### config.mk
export PLATFORM = asap7
export DESIGN_NAME = stream_max_min
export DESIGN_NICKNAME = d
export VERILOG_FILES = /design/src/rtl/stream_max_min.sv
export SDC_FILE = /design/constraint.sdc
export NUM_CORES = 1
export LEC_CHECK = 0
export ABC_AREA = 0
export BUFFER_PORTS_ARGS = -buffer_cell BUFx4_ASAP7_75t_R
export CORE_ASPECT_RATIO = 1.75
export CORE_MARGIN = 2.5
export CORE_UTILIZATION = 55
export CORNER = TC
export DETAILED_ROUTE_END_ITERATION = 7
export MAX_ROUTING_LAYER = M5
export PLACE_DENSITY = 0.78
export SYNTH_ARGS = -nofsm -noshare
export SYNTH_HDL_FRONTEND = slang
export SYNTH_SLANG_ARGS = --single-unit
### constraint.sdc
# times in ps, capacitances in fF
create_clock -name clk_i -period 360 [get_ports clk_i]
set_input_delay 36 -clock clk_i [delete_from_list [all_inputs] [get_ports clk_i]]
set_output_delay 36 -clock clk_i [all_outputs]
set_load 1 [all_outputs]
### src/rtl/stream_max_min.sv
// Streaming frame max/min/count tracker with a valid/ready result port.
// Define STREAM_MAX_MIN_SIGNED_EN to compare elements as two's complement.
module stream_max_min #(
    parameter int WIDTH = 32,
    parameter int CNT_W = 16
) (
    input  logic             clk_i,
    input  logic             rst_i,
    input  logic [WIDTH-1:0] data_i,
    input  logic             valid_i,
    input  logic             last_i,
    output logic             ready_o,
    output logic [WIDTH-1:0] max_o,
    output logic [WIDTH-1:0] min_o,
    output logic [CNT_W-1:0] count_o,
    output logic             res_valid_o,
    input  logic             res_ready_i
);

    typedef enum logic [1:0] {EMPTY, ACCUM, RESULT} state_t;

    state_t             state_q, state_d;
    logic [WIDTH-1:0]   max_q, max_d;
    logic [WIDTH-1:0]   min_q, min_d;
    logic [CNT_W-1:0]   count_q, count_d;
    logic               ready_q, ready_d;
    logic               res_valid_q, res_valid_d;

    logic beat;
    logic gt_max;
    logic lt_min;

    assign beat = valid_i && ready_q;

`ifdef STREAM_MAX_MIN_SIGNED_EN
    assign gt_max = $signed(data_i) > $signed(max_q);
    assign lt_min = $signed(data_i) < $signed(min_q);
`else
    assign gt_max = data_i > max_q;
    assign lt_min = data_i < min_q;
`endif

    always_comb begin
        state_d = state_q;
        max_d   = max_q;
        min_d   = min_q;
        count_d = count_q;
        case (state_q)
            EMPTY: begin
                if (beat) begin
                    max_d   = data_i;
                    min_d   = data_i;
                    count_d = CNT_W'(1);
                    state_d = last_i ? RESULT : ACCUM;
                end
            end
            ACCUM: begin
                if (beat) begin
                    if (gt_max) max_d = data_i;
                    if (lt_min) min_d = data_i;
                    // Saturate rather than wrap so oversized frames report the ceiling.
                    if (count_q != {CNT_W{1'b1}}) count_d = count_q + CNT_W'(1);
                    if (last_i) state_d = RESULT;
                end
            end
            RESULT: begin
                if (res_valid_q && res_ready_i) state_d = EMPTY;
            end
            default: state_d = EMPTY;
        endcase
        ready_d     = (state_d != RESULT);
        res_valid_d = (state_d == RESULT);
    end

    always_ff @(posedge clk_i) begin
        if (rst_i) begin
            state_q     <= EMPTY;
            max_q       <= '0;
            min_q       <= '0;
            count_q     <= '0;
            ready_q     <= 1'b1;
            res_valid_q <= 1'b0;
        end else begin
            state_q     <= state_d;
            max_q       <= max_d;
            min_q       <= min_d;
            count_q     <= count_d;
            ready_q     <= ready_d;
            res_valid_q <= res_valid_d;
        end
    end

    assign ready_o     = ready_q;
    assign res_valid_o = res_valid_q;
    assign max_o       = max_q;
    assign min_o       = min_q;
    assign count_o     = count_q;

endmodule
==> results.md, run 1 <==
* Chip width at 14.2 um
* Largest net degree at the start of global routing at 79
* Synth Cell Area at 81.2 um^2
* Worst Path Arrival at 405 ps
* Ant. Diodes at 0
* CP endpoint kind: flop
* First-pass GRT wire length at 3.27 mm
* Latest clock arrival within the worst-skew pair at 66 ps
* TNS Setup at 0 ps
* Final RePlAce weighted congestion at 0.619
* CTS Buf Count at 9
* Setup Fix Bufs, Post-CTS at 0
* WL/cell at 2.31 um
* Max-cap violations at 0
* Pwr Total at 0.000897 W
* WHS Path Cells at 3
* H-tree depth at 3
* Slew Viols, Final at 0
* Worst-margin pin slew at 184 ps
* Total grt overflow at 0
* Status: complete, no violations
* Rows at 58
* IO Pins at 119
* Xor and xnor area share after synthesis at 6.86%
* Min Tclk post-route at 344 ps
* CTS max path bufs at 2
* Die height at 21.1 um
* Average vias per placed instance at 7.32
* CTS Root Cell: BUFx4
* Share of layout cells above drive strength 1 at 40.1%
* Min-Delay Endpoint: min_o[0]
* Unique masters post-synth at 39
* Worst setup startpoint: max_o[5]
* Compound-Gate Fraction of Synth Area at 27.8%
* Post-synthesis adder-cell area fraction at 2.75%
* CP startpoint kind: flop
* PwrDens at 9060 nW/um^2
* Largest family of logic cells by synthesized area: compound AO/OA/AOI/OAI gates
* Worst Path Required at 421 ps
* CORE AREA at 143 um^2
* Initial Util at 56.8%
* M4 WL at 205 um
* Setup violators final at 0
* Worst R2R Setup Slack at 16 ps
* Synthesized area per cell at 0.123 um^2
* Relative slew margins at 42.5%
* Lkg Pwr at 88.1 nW
* Drt drc at 0
* RSZ-0062 raised after global routing: false
* Drt pass-1 iters at 4
* CTS tree: done
* Hold path start: data_i[0]
* CTS clk-pin slew, worst paths at 29 ps
* VDD IR-drop max at 0.00296 V
* Area delta synth->final at 22.0%
* Vias at 6,614
* All-Layer GR Usage at 10.9%
* Worst r2r src: max_o[5]
* F_max at 2910 MHz
* CP max FO at 20
* Syn Nets at 699
* Final Cell Area at 99.1 um^2
* WL M3 at 1.15 mm
* Post-cts sizing count at 0
* Post-synthesis simple-gate area fraction at 23.5%
* Drt initial violations at 218
* DRT Wirelength at 2.09 mm
* CTS Sinks at 83
* Post-Synthesis Cells at 662
* Final #Nets at 820
* Antenna viol nets, final at 0
* Sequential area share after synthesis at 29.8%
* Vias in the first global route at 6,345
* Synth Warn # at 1
* CP Class: reg2reg
* R2R Path End: max_o[17]
* # port buffers at 118
* R2R cell count at 8
* Clock Skew at 5.36 ps
* Hold_buf cts at 0
* Die area at 299 um^2
* Period utilization at 95.6%
* Hold Fails Final Rpt at 0
* HP Class: in2reg
* DRT M2 WL at 645 um
* DP HPWL at 1.62 mm
* Yosys reg bits at 83
* Placed cell area at 96.4 um^2
sequential cells by signal, summed over array words and instances, names as in the netlist:
register,cells
state_q,2
min_o,32
max_o,32
count_o,16
ready_o,1
report_power, final:
| part | internal [W] | leakage (nW) | switching [W] |
|---|---|---|---|
| Sequential | 0.000314 | 18.7 | 0.0000387 |
| Clock | 0.000139 | 3.66 | 0.000103 |
| Combinational | 0.000174 | 65.7 | 0.000129 |
cell type report:
type                            count  area (um^2)
Multi-Input combinational cell    445         49.4
Fill cell                         798         43.9
Sequential cell                    83         24.2
Timing Repair Buffer              151         15.3
Inverter                           93         4.08
Tap cell                          116         3.38
Clock buffer                       14         2.42
Clock inverter                      2        0.190
metrics by stage:
| stage | hold WS [ps] | instances | util, % | setup slack (ps) |
|---|---|---|---|---|
| 2_1_floorplan | 54.7 | 662 | - | 26.7 |
| 3_3_place_gp | 70.8 | 888 | 67.5 | 23.8 |
| 3_5_place_dp | 71.8 | 888 | 67.5 | 21.6 |
| 4_1_cts | 10.2 | 904 | 69.3 | 16.6 |
| 5_1_grt | 8.70 | 904 | 69.3 | 5.14 |
| 6_report | 12.2 | 904 | 69.3 | 15.9 |
how the worst max path moves through the flow:
stage,to,cells past startpoint
after CTS,max_o[17],8
after global placement,max_o[28],8
after global routing,max_o[17],8
after detailed placement,max_o[15],8
after floorplan,max_o[10],8
final,max_o[17],8
routing by layer:
metal	track usage [%]	vias up	share of wire [%]
M7	-	-	0
M3	19.5	427	55
M6	-	0	0
M4	2.97	79	9.8
M5	2.28	0	4.2
M1	-	2563	-
M2	15.3	3545	31
cell usage in the layout, fill, tap and decap left out, drive strengths merged, types with 2 or more instances in the layout:
cell,count
BUF,165
INV,95
DFFHQN,83
NOR2,67
AO21,55
OA21,46
AND4,43
AO221,36
XOR2,34
OR3,18
MAJ,17
NAND2,17
AOI21,16
AND2,15
AO22,12
OR2,12
AND3,11
OA211,10
OR4,7
OAI21,6
AOI22,5
OA22,4
AND5,4
AOI211,3
OR5,2
cells in the mapped netlist (all sizes together):
library cell | n | area [um^2]
AO22 | 12 | 1.57
AND5 | 4 | 0.816
AO222 | 1 | 0.175
DFFHQN | 83 | 24.2
AO32 | 1 | 0.117
OR3 | 18 | 1.57
AOI211 | 3 | 0.525
OA211 | 10 | 1.17
AND4 | 43 | 4.43
AO33 | 1 | 0.146
AND3 | 11 | 1.31
NAND3 | 1 | 0.160
AO21 | 55 | 4.84
OR4 | 7 | 0.714
AOI22 | 5 | 0.729
XOR2 | 34 | 5.57
OR5 | 2 | 0.233
AOI21 | 16 | 1.87
AND2 | 15 | 1.31
OAI21 | 6 | 0.700
OAI22 | 1 | 0.146
INV | 93 | 4.07
MAJ | 17 | 2.23
OA21 | 46 | 4.69
AO221 | 36 | 5.31
NOR2 | 67 | 5.86
OA22 | 4 | 0.583
OR2 | 12 | 1.05
NAND2 | 17 | 1.60
BUF | 41 | 3.46
cell families (layout without fill, tap and decap cells):
group,Yosys count,after routing
xor+xnor,34,34
buf+inv,134,260
fa+ha+maj,17,17
flops,83,83
simple gates,197,197
compound gates,197,197
worst max-delay path, cell delays in order, from the launching register on:
cell	delay [ps]
DFFHQNx1	76
OA22x2	31
AND4x1	33
AND5x1	37
AND4x2	35
AO21x2	39
AOI21x1	18
BUFx3	38
OA21x2	30
No activity file was read; power rests on OpenSTA's default activity.
==> run 2, diff against run 1 <==
--- a/config.mk
+++ b/config.mk
@@ -8,12 +8,13 @@
 export ABC_AREA = 0
 export BUFFER_PORTS_ARGS = -buffer_cell BUFx4_ASAP7_75t_R
 export CORE_ASPECT_RATIO = 1.75
-export CORE_MARGIN = 2.5
+export CORE_MARGIN = 1
 export CORE_UTILIZATION = 55
 export CORNER = TC
 export DETAILED_ROUTE_END_ITERATION = 7
 export MAX_ROUTING_LAYER = M5
 export PLACE_DENSITY = 0.78
+export REMOVE_ABC_BUFFERS = 1
 export SYNTH_ARGS = -nofsm -noshare
 export SYNTH_HDL_FRONTEND = slang
 export SYNTH_SLANG_ARGS = --single-unit
==> run 2 against run 1 <==
- wire length is 5.5% lower
- core utilization is 1.4 points lower
- die area is 32% lower
- via count is 0.56% higher
- setup slack worse by 4.2 ps
- power is 6.6% lower
- clock power is 27% lower
- count of clock-buffer cells in the layout is 1 lower
- critical path depth stayed put
- first-iteration DRC count is 16% lower
- clock skew is 0.54 ps lower
- largest power group unchanged
==> results.md, run 2 (same netlist as run 1, synthesis figures left out) <==
* Status: complete, no violations
* CTS tree: done
* Logic gate share of total power at 37.2%
* CTS clk-pin slew, worst paths at 27 ps
* R2R cell count at 8
* # port buffers at 118
* Final hold slack at 10.5 ps
* Final RePlAce weighted congestion at 0.610
* F_max at 2870 MHz
* CP endpoint kind: flop
* Vias in the first global route at 6,382
* RSZ-0062 raised after global routing: false
* Most frequent cells in the layout: BUFx4, INVx1, DFFHQNx1, NOR2x1, AO21x1
* Drt drc at 0
* CORE AREA at 145 um^2
* Period utilization at 96.7%
* CTS Buf Count at 9
* Die area at 202 um^2
* Placed cell area at 97.0 um^2
* Crit. path cell count at 8
* Slowest-stage cell, CP: DFFHQNx1
* Post-cts sizing count at 0
* Share of layout cells above drive strength 1 at 40.6%
* WL/cell at 2.16 um
* Setup violators final at 0
* Total grt overflow at 0
* Dpl cells at 897
* CP max FO at 15
* Min Tclk post-route at 348 ps
* PwrDens at 8490 nW/um^2
* DP HPWL at 1.44 mm
* Antenna viol nets, final at 0
* Final #Nets at 827
* Vias at 6,651
* DRT Wirelength at 1.98 mm
* Max-cap violations at 0
* H-tree depth at 3
* All-Layer GR Usage at 15.5%
* Final WS setup at 11.7 ps
* Delay of the slowest critical-path stage at 70 ps
* Hold_buf cts at 0
* WHS Path Cells at 2
* HP Class: in2reg
* Clk pwr share at 21.1%
* Non-filler cells, final at 913
* Slew Viols, Final at 0
* Rows at 59
* Flop pwr share at 41.7%
* Hold Fails Final Rpt at 0
* Worst Path Required at 413 ps
* CP startpoint kind: flop
* Chip width at 11.2 um
* Worst Path Arrival at 401 ps
* CP Buf/Inv Count at 1
* Commonest non-fill, non-tap cell in the layout: BUFx4
* Die height at 18.1 um
* IO Pins at 119
* Final Cell Area at 98.7 um^2
* Lkg Pwr at 87.0 nW
* Average vias per placed instance at 7.28
* VDD IR-drop max at 0.00267 V
* CP most frequent cell: AO21x1
* Worst-margin pin slew at 129 ps
* Switching pwr at 0.000267 W
* First-pass GRT wire length at 3.09 mm
* Area delta synth->final at 21.6%
* Cell Int Power at 0.000571 W
* Latest clock arrival within the worst-skew pair at 66 ps
* Initial Util at 55.8%
* Pre-CTS WS at 15.4 ps
* Drt pass-1 iters at 7
* CTS max path bufs at 2
* Clock Skew at 4.83 ps
* Drt initial violations at 183
* Largest net degree at the start of global routing at 61
* CP Class: reg2reg
* Relative slew margins at 59.7%
* Ant. Diodes at 0
* CP cell instances: OA211x2 -> AO21x1 -> OA21x2 -> OR4x1 -> OAI21x1 -> BUFx3 -> AND4x2 -> AO21x1
* CTS Sinks at 83
* Cell family with most CP delay: compound AO/OA/AOI/OAI gates
* Setup Fix Bufs, Post-CTS at 0
* CTS Root Cell: BUFx4
* Sw Share at 31.8%
==> run 2: cell type report <==
class	instances	area, um^2
multi-input combinational	445	49.4
fill	815	46.6
sequential	83	24.2
timing repair buffer	158	15.8
inverter	93	4.08
tap	118	3.44
clock buffer	13	1.52
clock inverter	3	0.219
==> run 2: layer usage <==
layer  GRT usage, %  routed length (um)  share of wire [%]  up-vias
M1                -                   -                  -     2577
M2             24.2                 638                 32     3502
M3             27.1                1080                 54      485
M4             2.50                 189                9.6       87
M5             3.40                  72                3.6        0
M6                -                   0                  0        0
M7                -                   0                  0        -
==> run 2: power by group through the flow <==
stage / Sequential, W / Combinational [W] / Clock [W]
6_report: 0.000350 / 0.000312 / 0.000177
5_1_grt: 0.000352 / 0.000324 / 0.000185
2_1_floorplan: 0.000363 / 0.000184 / 0
3_3_place_gp: 0.000360 / 0.000308 / 0
4_1_cts: 0.000350 / 0.000312 / 0.000177
3_5_place_dp: 0.000361 / 0.000311 / 0
==> run 2: worst paths after layout <==
path | start | end | slack, ps
worst min register to register | count_o[5] | count_o[5] | 72
worst min-delay path | rst_i | count_o[5] | 11
worst max-delay path | min_o[26] | min_o[21] | 12
worst max register to register | min_o[26] | min_o[21] | 12
==> run 2: worst reg2reg max path, stage delays in order, from the launching register on <==
cell      delay (ps)
DFFHQNx1          70
OA211x2           48
AO21x1            25
OA21x2            24
OR4x1             40
OAI21x1           29
BUFx3             41
AND4x2            42
AO21x1            17
==> run 2: metrics by stage <==
step	power [W]	utilization (%)	setup TNS (ps)
after CTS	0.000839	67.9	0
after global routing	0.000861	67.9	0
final	0.000838	67.9	0
after floorplan	0.000547	-	-5918
after detailed placement	0.000672	66.7	0
after global placement	0.000669	66.7	0
==> run 3, diff against run 2 <==
--- a/config.mk
+++ b/config.mk
@@ -5,7 +5,7 @@
 export SDC_FILE = /design/constraint.sdc
 export NUM_CORES = 1
 export LEC_CHECK = 0
-export ABC_AREA = 0
+export ABC_AREA = 1
 export BUFFER_PORTS_ARGS = -buffer_cell BUFx4_ASAP7_75t_R
 export CORE_ASPECT_RATIO = 1.75
 export CORE_MARGIN = 1
@@ -13,8 +13,9 @@
 export CORNER = TC
 export DETAILED_ROUTE_END_ITERATION = 7
 export MAX_ROUTING_LAYER = M5
-export PLACE_DENSITY = 0.78
+export PLACE_DENSITY = 0.77
 export REMOVE_ABC_BUFFERS = 1
+export SETUP_SLACK_MARGIN = 2.0
 export SYNTH_ARGS = -nofsm -noshare
 export SYNTH_HDL_FRONTEND = slang
 export SYNTH_SLANG_ARGS = --single-unit
==> run 3 against run 2 <==
- clock skew rose by 0.48 ps
- hold slack got worse by 7.4 ps
- largest power group is now combinational cells
- critical path type unchanged
- setup slack improved by 5.2 ps
- flip-flop and latch count did not move
- area after synthesis rose by 14%
- die area rose by 12%
- largest cell class unchanged
- critical path depth rose by 5
==> results.md, run 3 <==
* Final RePlAce weighted congestion at 0.602
* DP HPWL at 1.45 mm
* Average vias per placed instance at 6.31
* Setup violators final at 0
* Slew Viols, Final at 0
* Final WS setup at 16.9 ps
* Worst R2R Setup Slack at 17 ps
* CTS Root Cell: BUFx4
* VDD IR-drop max at 0.00330 V
* Synth Cell Area at 92.7 um^2
* CP Class: reg2reg
* Final #Nets at 932
* Initial Util at 55.8%
* Worst Path Arrival at 395 ps
* Post-Synthesis Cells at 778
* Worst Path Required at 412 ps
* Ant. Diodes at 0
* Relative slew margins at 67.9%
* Die area at 227 um^2
* Xor and xnor area share after synthesis at 3.66%
* Chip width at 11.8 um
* Synth Warn # at 1
* IO Pins at 119
* Post-synthesis adder-cell area fraction at 1.13%
* CTS Buf Count at 9
* Largest family of logic cells by synthesized area: simple AND/OR/NAND/NOR gates
* Most used DFF post-synth: DFFHQNx1
* Yosys reg bits at 83
* Fill cells at 944
* Top-count cell post-synth: INVx1
* Worst-margin pin slew at 103 ps
* CP endpoint kind: flop
* Commonest cells in the netlist: INVx1, OAI21x1, DFFHQNx1
* CP max FO at 32
* H-tree depth at 3
* DRT Wirelength at 1.80 mm
* # port buffers at 118
* F_max at 2910 MHz
* PwrDens at 9040 nW/um^2
* First-pass GRT wire length at 2.92 mm
* All-Layer GR Usage at 12.8%
* CTS tree: done
* Final hold slack at 3.14 ps
* Status: complete, no violations
* Post-cts sizing count at 0
* CTS max path bufs at 2
* Area delta synth->final at 18.1%
* Worst setup startpoint: max_o[31]
* Synth area leaders: DFFHQNx1, OAI21x1, NOR2x1
* Pwr Total at 0.000989 W
* Hold Fails Final Rpt at 0
* Clock Skew at 5.31 ps
* Vias at 6,467
* CORE AREA at 166 um^2
* Asr flop ratio synth at 0%
* Lkg Pwr at 92.9 nW
* Unique masters post-synth at 40
* R2R Path End: max_o[26]
* TNS Setup at 0 ps
* Total grt overflow at 0
* CP startpoint kind: flop
* Top-area cell type share of the netlist area at 26.1%
* Synthesized area per cell at 0.119 um^2
* CTS Sinks at 83
* Largest net degree at the start of global routing at 42
* Synth area leader: DFFHQNx1
* Post-synthesis simple-gate area fraction at 34.0%
* Vias in the first global route at 6,546
* Most frequent cells in the layout: INVx1, BUFx4, OAI21x1, DFFHQNx1, NOR2x1
* Min Tclk post-route at 343 ps
* Worst r2r src: max_o[31]
* Final Cell Area at 109 um^2
* Pre-CTS WS at 17.1 ps
* Drt drc at 0
* Antenna viol nets, final at 0
* Drt pass-1 iters at 3
* HP Class: in2reg
* R2R cell count at 13
* Period utilization at 95.3%
* Compound-Gate Fraction of Synth Area at 24.1%
* RSZ-0062 raised after global routing: false
* Share of layout cells above drive strength 1 at 36.2%
* CTS clk-pin slew, worst paths at 27 ps
* Sequential area share after synthesis at 26.1%
* Drt initial violations at 75
* WL/cell at 1.75 um
* Worst Setup EP: max_o[26]
* Die height at 19.2 um
* Max-cap violations at 0
* Rows at 63
* Latest clock arrival within the worst-skew pair at 66 ps
* Placed cell area at 106 um^2
[run 3: cell count changes after synthesis, moves of 28 or more]
cell and change:
NOR2x2 +32, AND4x1 -39, AO21x1 -37, OA21x2 -33, INVx1 +35, AND2x4 +28
AOI21x1 +30, OAI21x1 +87, NAND2x1 +51, AO221x1 -32
[run 3: worst min-delay path by stage]
stage / from / end / slack [ps] / depth (start not counted)
detailed placement: count_o[15] / count_o[15] / 61 / 1
global route: data_i[4] / min_o[4] / 0.2 / 3
floorplan: rst_i / count_o[0] / 31 / 1
global placement: count_o[15] / count_o[15] / 60 / 1
CTS: data_i[19] / max_o[19] / 0.1 / 3
finish: data_i[25] / min_o[25] / 3 / 3
[run 3: where the power goes]
group / switching, W / total, W / internal (W)
combinational: 0.000209 / 0.000410 / 0.000201
sequential: 0.0000352 / 0.000356 / 0.000321
clock: 0.0000961 / 0.000223 / 0.000127
[run 3: metal layers]
metal  routed length (um)  GRT usage, %  share of wire, %
M7                      0             -                 0
M6                      0             -                 0
M5                     81          3.39               4.5
M4                    106          2.31               5.9
M3                   1020          23.3                57
M2                    592          18.2                33
[run 3: worst max-delay path: stages (launching register included)]
cell	delay (ps)
DFFHQNx1	68
AND2x2	32
NOR2x1	14
AND3x2	32
NAND2x2	12
INVx2	10
NAND2x1	12
NOR2x2	15
INVx2	8
OAI21x1	14
AOI21x1	17
BUFx6f	34
AND2x4	35
NOR2x2	10
[run 3: timing repair]
item,CTS,global route
setup endpoints to repair,0,1
setup buffers,0,1
hold endpoints to repair,3,9
hold buffers,3,8
[run 3: layout make-up]
type	count	area, um^2	area share, %
clock inverters	1	0.0729	0.0666
well taps	126	3.67	3.36
clock buffers	14	2.27	2.08
multi-input cells	516	58.3	53.3
inverters	141	6.40	5.85
flip-flops and latches	83	24.2	22.1
repair buffers	144	14.5	13.3
[run 3: through the flow]
step / std cells / util (%)
after global routing: 1025 / 65.9
after floorplan: 740 / -
after global placement: 998 / 63.9
after CTS: 1016 / 65.4
final: 1025 / 65.9
after detailed placement: 998 / 63.9
[run 3: logic make-up after synthesis]
family                     Yosys count
and+or+nand+nor                    295
AOI/OAI and AO/OA                  192
buffers and inverters              179
DFF                                 83
xor gates and xnor gates            21
adders and majority gates            8
